<file path="config.mk">
export PLATFORM = asap7
export DESIGN_NAME = sha256_padder
export DESIGN_NICKNAME = d
export VERILOG_FILES = /design/src/rtl/sha256_pkg.sv /design/src/rtl/sha256_pad_word.sv /design/src/rtl/sha256_padder.sv
export SDC_FILE = /design/constraint.sdc
export NUM_CORES = 1
export LEC_CHECK = 0
export BUFFER_PORTS_ARGS = -buffer_cell BUFx2_ASAP7_75t_R
export CORE_ASPECT_RATIO = 0.75
export CORE_UTILIZATION = 25
export CORNER = TC
export CTS_BUF_LIST = BUFx4_ASAP7_75t_R
export DETAILED_ROUTE_END_ITERATION = 16
export PLACE_DENSITY = 0.41
export SYNTH_ARGS = -nofsm -noshare
export SYNTH_HDL_FRONTEND = slang
export SYNTH_HIERARCHICAL = 1
export SYNTH_MINIMUM_KEEP_SIZE = 0
export SYNTH_SLANG_ARGS = --single-unit
</file>
<file path="constraint.sdc">
# times in ps, capacitances in fF
create_clock -name clk -period 750 [get_ports clk]
set_clock_uncertainty 20 [all_clocks]
set_input_delay 112.5 -clock clk [delete_from_list [all_inputs] [get_ports clk]]
set_output_delay 112.5 -clock clk [all_outputs]
set_load 5 [all_outputs]
</file>
<file path="src/rtl/sha256_pkg.sv">
// Shared types and constants for the SHA-256 message-preparation path.
// Latency: n/a (declarations only).
// Backpressure: n/a.
package sha256_pkg;

    typedef enum logic [2:0] {
        FILL = 3'd0,
        PAD  = 3'd1,
        LEN  = 3'd2,
        WAIT = 3'd3,
        SEND = 3'd4,
        DONE = 3'd5,
        IDLE = 3'd6
    } pad_state_t;

    localparam int          BLK_WORDS   = 16;
    localparam int          LEN_WORD_HI = 14;
    localparam logic [31:0] PAD_MARKER  = 32'h8000_0000;

endpackage

</file>
<file path="src/rtl/sha256_pad_word.sv">
// Masks a final message word to its valid bytes and inserts the 0x80 marker.
// Latency: combinational.
// Backpressure: none; SHA256_PADDER_BYTE_EN enables byte masking, otherwise words pass through.
module sha256_pad_word (
    input  logic [31:0] word,
    input  logic [2:0]  nbytes,
    output logic [31:0] padded,
    output logic        placed
);

`ifdef SHA256_PADDER_BYTE_EN
    // Keep the leading valid bytes, put the marker in the first free byte.
    always_comb begin
        padded = word;
        placed = 1'b0;
        case (nbytes)
            3'd1: begin padded = {word[31:24], 8'h80, 16'h0000}; placed = 1'b1; end
            3'd2: begin padded = {word[31:16], 8'h80, 8'h00};    placed = 1'b1; end
            3'd3: begin padded = {word[31:8],  8'h80};           placed = 1'b1; end
            default: begin padded = word; placed = 1'b0; end
        endcase
    end
`else
    logic unused_nbytes;
    assign unused_nbytes = ^nbytes;

    // Whole-word messages only: the marker always needs a word of its own.
    always_comb begin
        padded = word;
        placed = 1'b0;
    end
`endif

endmodule

</file>
<file path="src/rtl/sha256_padder.sv">
// Buffers a 32-bit message stream into 512-bit blocks with SHA-256 padding and feeds the core.
// Latency: blk_start the cycle after the 16th word (first block) or after calcu_rdy; 1 cycle/pad word + 2 for length.
// Backpressure: msg_ready only in FILL; blocks held until calcu_rdy. SHA256_PADDER_BYTE_EN enables byte lengths.
module sha256_padder
    import sha256_pkg::*;
#(
    parameter int LEN_W = 32
) (
    input  logic        clk,
    input  logic        rst_n,
    input  logic        msg_valid,
    output logic        msg_ready,
    input  logic [31:0] msg_word,
    input  logic        msg_last,
    input  logic [1:0]  msg_bytes,
    output logic        blk_start,
    output logic [31:0] blk_word,
    input  logic        calcu_rdy,
    output logic        msg_done
);

    pad_state_t         state, state_n;
    logic [31:0]        blk_buf [BLK_WORDS];
    logic [3:0]         widx, widx_n;
    logic [3:0]         sidx, sidx_n;
    logic [LEN_W-1:0]   nbytes, nbytes_n;
    logic               first, first_n;
    logic               need_mk, need_mk_n;   // marker still owed to the buffer
    logic               hi_mk, hi_mk_n;       // marker sits in word 14/15: length needs its own block
    logic               pend_len, pend_len_n;
    logic               final_blk, final_n;
    logic               len_ph, len_ph_n;
    logic               pad_hi;
    pad_state_t         send_state;

    logic               wr_en, clr_buf;
    logic [3:0]         wr_idx;
    logic [31:0]        wr_dat;

    logic [2:0]         pw_nb;
    logic [31:0]        pw_word;
    logic               pw_placed;
    logic [63:0]        bitlen;

`ifdef SHA256_PADDER_BYTE_EN
    assign pw_nb = (msg_last && msg_bytes != 2'd0) ? {1'b0, msg_bytes} : 3'd4;
`else
    logic unused_bytes;
    assign unused_bytes = ^msg_bytes;
    assign pw_nb = 3'd4;
`endif

    assign bitlen = {{(61 - LEN_W){1'b0}}, nbytes, 3'b000};

    sha256_pad_word u_pad_word (
        .word   (msg_word),
        .nbytes (pw_nb),
        .padded (pw_word),
        .placed (pw_placed)
    );

    // Next state, buffer write port and core-facing outputs.
    always_comb begin
        state_n    = state;
        widx_n     = widx;
        sidx_n     = 4'd0;
        nbytes_n   = nbytes;
        first_n    = first;
        need_mk_n  = need_mk;
        hi_mk_n    = hi_mk;
        pend_len_n = pend_len;
        final_n    = final_blk;
        len_ph_n   = 1'b0;
        pad_hi     = 1'b0;
        wr_en      = 1'b0;
        wr_idx     = widx;
        wr_dat     = '0;
        clr_buf    = 1'b0;
        msg_ready  = 1'b0;
        blk_start  = 1'b0;
        blk_word   = '0;
        msg_done   = 1'b0;
        // Only the very first block may start without the core being ready.
        send_state = (first || calcu_rdy) ? SEND : WAIT;

        case (state)
            FILL: begin
                msg_ready = 1'b1;
                if (msg_valid) begin
                    wr_en    = 1'b1;
                    wr_dat   = pw_word;
                    widx_n   = widx + 4'd1;
                    nbytes_n = nbytes + LEN_W'(pw_nb);
                    if (!msg_last) begin
                        if (widx == 4'd15) state_n = send_state;
                    end else if (pw_placed) begin
                        if (widx == 4'(LEN_WORD_HI - 1)) begin
                            state_n = LEN;
                        end else if (widx == 4'd15) begin
                            state_n    = send_state;
                            pend_len_n = 1'b1;
                        end else begin
                            state_n = PAD;
                            hi_mk_n = (widx == 4'(LEN_WORD_HI));
                        end
                    end else begin
                        need_mk_n = 1'b1;
                        state_n   = (widx == 4'd15) ? send_state : PAD;
                    end
                end
            end
            PAD: begin
                wr_en     = 1'b1;
                wr_dat    = need_mk ? PAD_MARKER : 32'h0;
                need_mk_n = 1'b0;
                pad_hi    = hi_mk || (need_mk && widx >= 4'(LEN_WORD_HI));
                hi_mk_n   = pad_hi;
                widx_n    = widx + 4'd1;
                if (pad_hi) begin
                    if (widx == 4'd15) begin
                        state_n    = send_state;
                        pend_len_n = 1'b1;
                    end
                end else if (widx == 4'(LEN_WORD_HI - 1)) begin
                    state_n = LEN;
                end
            end
            LEN: begin
                wr_en    = 1'b1;
                wr_idx   = len_ph ? 4'(LEN_WORD_HI + 1) : 4'(LEN_WORD_HI);
                wr_dat   = len_ph ? bitlen[31:0] : bitlen[63:32];
                len_ph_n = ~len_ph;
                if (len_ph) begin
                    state_n = send_state;
                    final_n = 1'b1;
                end
            end
            WAIT: begin
                if (calcu_rdy) state_n = SEND;
            end
            SEND: begin
                blk_word  = blk_buf[sidx];
                blk_start = (sidx == 4'd0);
                sidx_n    = sidx + 4'd1;
                if (sidx == 4'd0) first_n = 1'b0;
                if (sidx == 4'd15) begin
                    clr_buf = 1'b1;
                    widx_n  = 4'd0;
                    if (final_blk) begin
                        state_n = DONE;
                    end else if (pend_len) begin
                        state_n    = LEN;
                        pend_len_n = 1'b0;
                    end else if (need_mk) begin
                        state_n = PAD;
                    end else begin
                        state_n = FILL;
                    end
                end
            end
            DONE: begin
                if (calcu_rdy) begin
                    msg_done = 1'b1;
                    state_n  = IDLE;
                end
            end
            IDLE: begin
                state_n = IDLE;
            end
            default: begin
                state_n = IDLE;
            end
        endcase
    end

    // Control registers; one message per reset.
    always_ff @(posedge clk) begin
        if (!rst_n) begin
            state     <= FILL;
            widx      <= '0;
            sidx      <= '0;
            nbytes    <= '0;
            first     <= 1'b1;
            need_mk   <= 1'b0;
            hi_mk     <= 1'b0;
            pend_len  <= 1'b0;
            final_blk <= 1'b0;
            len_ph    <= 1'b0;
        end else begin
            state     <= state_n;
            widx      <= widx_n;
            sidx      <= sidx_n;
            nbytes    <= nbytes_n;
            first     <= first_n;
            need_mk   <= need_mk_n;
            hi_mk     <= hi_mk_n;
            pend_len  <= pend_len_n;
            final_blk <= final_n;
            len_ph    <= len_ph_n;
        end
    end

    // Block buffer: cleared after every sent block so a length-only block starts zeroed.
    always_ff @(posedge clk) begin
        if (!rst_n || clr_buf) begin
            for (int i = 0; i < BLK_WORDS; i++) blk_buf[i] <= '0;
        end else if (wr_en) begin
            blk_buf[wr_idx] <= wr_dat;
        end
    end

endmodule

</file>
======== Yosys cells after proc, flatten, opt, wreduce, memory -nomap -nowiden ========
Memories as Yosys holds them, arrays and structs flattened. A register that Yosys moved wholly into a read port is not among the register bits.
Index checks and enable logic that the tools add are counted.
storage, ports and cells
  RAM bits ................................ 512
  bits of input ports ..................... 39
  memories ................................ 1
  register bits after elaboration ......... 49
memories
  name     words  bits a word  rd ports  clocked after Yosys merged registers in  wr ports  RTL line             RTL
  blk_buf  16     32           1         1                                        16        sha256_padder.sv:23  logic [31:0] blk_buf [BLK_WORDS];
operators by class
  add/subtract/negate cells ............... 3
  eq/ne operators ......................... 18
  bitwise gates (word level) .............. 1
  order comparisons ....................... 1
  mux-type cells .......................... 50
  reductions and logical operators ........ 21
operators by type and width
  operator               number
  $mux 32                5
  $pmux 32 s3            1
  $mux 3                 12
  $add 32x3->32 const B  1
  $reduce_or 32->1       1
  $mux 1                 21
  $mux 4                 5
  $ne 2x2->1 const B     9
  $pmux 3 s6             1
  $eq 4x4->1 const B     3
  $pmux 4 s3             1
  $reduce_and 2->1       5
  $add 4x1->4 const B    2
  $eq 3x2->1 const B     2
  $eq 3x3->1 const B     2
  $pmux 1 s2             3
  $reduce_and 3->1       2
  $reduce_and 6->1       1
  $reduce_and 5->1       1
  $ge 4x4->1 const B     1
  $logic_not 4->1        1
  $reduce_bool 2->1      2
  $eq 3x1->1 const B     1
  $logic_not 3->1        1
  8 further kinds        10

======== Depth between registers and ports, before layout ========
  depth after elaboration ................. 8
  mapped depth ............................ 8

======== Modules after synthesis ========
The synthesis kept the hierarchy.
by module, submodules not included
  module           area an instance (um2)  times used  sequential area each (um2)  cells an instance
  sha256_padder    403.385                 1           163.004                     3406
  sha256_pad_word  2.449                   1           0.000                       34

======== Least setup slack after synthesis ========
No wires, ideal clock.
  kind .................................... register to output
  start point ............................. register, netlist name sidx[0]
  end point ............................... output blk_word[19]
  slack ................................... 338.1 ps
  buffers on the path ..................... 3
  data arrival time ....................... 279.4 ps
  stages on the path, launching flop included .. 9
  data required time ...................... 617.5 ps
  cells stage by stage .................... DFFHQNx1 > BUFx3 > INVx1 > BUFx2 > BUFx2 > OA211x2 > OR3x1 > OA211x2 > OA21x2
RTL lines
  what              RTL line             RTL
  end: declaration  sha256_padder.sv:17  output logic [31:0] blk_word,

==> results.toml <==
[finish]
layout-drive-gt1-share = 0.196
num_antenna_cells = 0
nNetsFinal = 3348
fillCellCount = 7330
utilization = 0.258
final_cells = 3696
area_delta_synth_final_pct = 2.23

[global_route]
grt_pass1_wl_mm = 17.7
grt_pass1_vias = 25968
globalRouteOverflowTotal = 0
grt_max_degree = 216
grt_use_total = 0.0832

[logic_synthesis]
netlist_area_sq_um = 406
yosys.cell_count.top_type = "INVx1"
yosys.area.top_type = "DFFHQNx1"
synth.distinct_cells = 45
ys.flop_type = "DFFHQNx1"
async_reset_ff_frac = 0
ys_seq_area_frac = 0.402
syn_avg_cell_area_sq_um = 0.118
yosysWarnings = 33
synth_top_area_share = 0.402
syn_inst = 3440
synth-seq-cells = 559
synth_commonest_cells = "INVx1 (561), DFFHQNx1 (559), AND3x1 (549)"
synth_area_leaders = "DFFHQNx1 (40%), AND3x1 (12%), AO21x1 (12%)"

[floorplanning]
core-area_sq_mm = 0.00161
die_y_um = 36.9
dieArea_sq_mm = 0.00179
start_util = 0.253
io_pins = 74
dieWidth_um = 48.5
placementRows = 128

[sta]
hold_slack_ps = 18.6
min_period_ps = 689
maxClockFrequency_mhz = 1450
report.final.slew_viol_count = 0
rsz0062_at_grt = "no"
fin_setup_tns_ps = 0
relSlewSlack = 0.153
worst_pin_slew_ps = 271
hold_viol_final = 0
fin_crit_sh = 0.919
setup_viol = 0

[detailed_routing]
wl_m2_mm = 5.96
drt-initial-drc-count = 855
vias = 30766
m4_length_um = 854
drtAntennaViolNets = 0
wl_per_cell_um = 3.50
drt-pass1-iter-count = 4
m3RoutedLength_mm = 5.88
drc = 0
wl_mm = 12.9
drt-vias-per-instance = 8.32

[clock_tree]
cts_post_setup_buffers_inserted = 0
tritoncts = "done"
cts_buffer_depth = 3
clock-sinks = 559
cts.clk_slew.worst_paths_ps = 20
htree_levels = 3
cts_buffers = 98
insertion_delay_ps = 120
cts-root-buf = "BUFx4"

[place]
gp_congestion = 0.538
dp.cells = 3525
dpl.hpwl_mm = 6.75
place.port_buffers = 71

[critical_path]
endpoint_kind = "output port"
crit_path_start_kind = "flip-flop"
path_class = "flip-flop to output port"
crit_arrival_ps = 557
r2r-start = "sidx[0]"
critPathRequiredTime_ps = 618
crit_start = "sidx[1]"
critPathMaxFanout = 84

[power_and_ir_drop]
powerDensity_mw_per_mm2 = 5090
ir_worst_vdd_v = 0.00173
leakagePower_nw = 417
total_power_mw = 2.11

[worst_hold_path]
hold_start = "msg_word[3]"
hp-class = "input pin to flip-flop"

[run_status]
status = "finished, final reports clean"

[run]
cap_violations = 0
[layout by cell type, fill, tap and decap left out, types with 16 or more instances in the layout]
master / Yosys / routed
NOR2x1: 53 / 53
AO21x2: 22 / 22
INVx2: 2 / 16
BUFx4: 0 / 150
OA211x2: 158 / 158
AO21x1: 539 / 539
OR3x1: 89 / 89
OA21x2: 84 / 84
AND4x1: 23 / 23
AO221x1: 63 / 63
OAI21x1: 17 / 17
DFFHQNx1: 559 / 555
BUFx2: 278 / 74
AO22x2: 30 / 30
AO32x1: 34 / 34
NAND2x1: 193 / 192
AND3x1: 549 / 549
INVx1: 561 / 558
AND2x2: 41 / 41
BUFx3: 36 / 28
[report_power, final]
group	switching (mW)	total (mW)	internal, mW
Combinational	0.316	0.453	0.136
Clock	0.344	0.702	0.358
Sequential	0.0308	0.957	0.926
[cell families after synthesis]
kind of cell,after synthesis,share of synthesized area
xor+xnor,16,0.00636
flops,559,0.402
compound gates,968,0.246
buf+inv,907,0.129
other cells,3,0.000323
simple gates,987,0.217
[worst paths after layout]
check                    to  slack, ps  depth (start not counted)
min reg2reg        pend_len         38                          1
max reg2reg  blk_buf[7][20]        204                          6
min          blk_buf[13][3]         19                          3
max             blk_word[9]         61                          8
[flip-flops by register name, indices dropped and copies added (netlist names)]
name       cells
blk_buf      512
final_blk      1
first          1
hi_mk          1
len_ph         1
nbytes        30
need_mk        1
pend_len       1
sidx           4
state          3
widx           4
[per-layer routing]
metal,part of all wire,vias up,global-route usage
M4,0.066,238,0.0208
M1,-,11325,-
M6,0.000077,0,0
M7,0,-,0
M2,0.46,17774,0.214
M5,0.017,6,0.0107
M3,0.45,1423,0.159
[critical path, stage by stage (launching register included)]
cell	delay, ps
DFFHQNx3	86
BUFx10	40
BUFx24	48
NAND2x1	43
OA21x2	28
AO221x1	25
AND3x1	29
OA21x2	27
BUFx2	30
[final cells by class]
type | instances | area [sq um] | share of cell area
Sequential cell | 559 | 163 | 0.393
Clock inverter | 16 | 1.02 | 0.00246
Inverter | 564 | 24.8 | 0.0598
Clock buffer | 150 | 15.3 | 0.0369
Tap cell | 321 | 9.36 | 0.0226
Timing Repair Buffer | 114 | 10.7 | 0.0258
Tie cell | 1 | 0.0437 | 0.000105
Multi-Input combinational cell | 1971 | 191 | 0.459
[through the flow]
stage | area (sq um) | setup slack [ps]
2_1_floorplan | 406 | 338
3_3_place_gp | 397 | 192
3_5_place_dp | 397 | 194
4_1_cts | 414 | 53.2
5_1_grt | 415 | 31.5
6_report | 415 | 60.6
[repair_timing]
| action | 4_1_cts | 5_1_grt |
|---|---|---|
| hold buffers | 2 | 1 |
| resized for setup | 0 | 1 |
| setup endpoints to repair | 0 | 8 |
| endpoints found under the hold margin | 2 | 1 |
No activity file was read; power rests on OpenSTA's default activity.
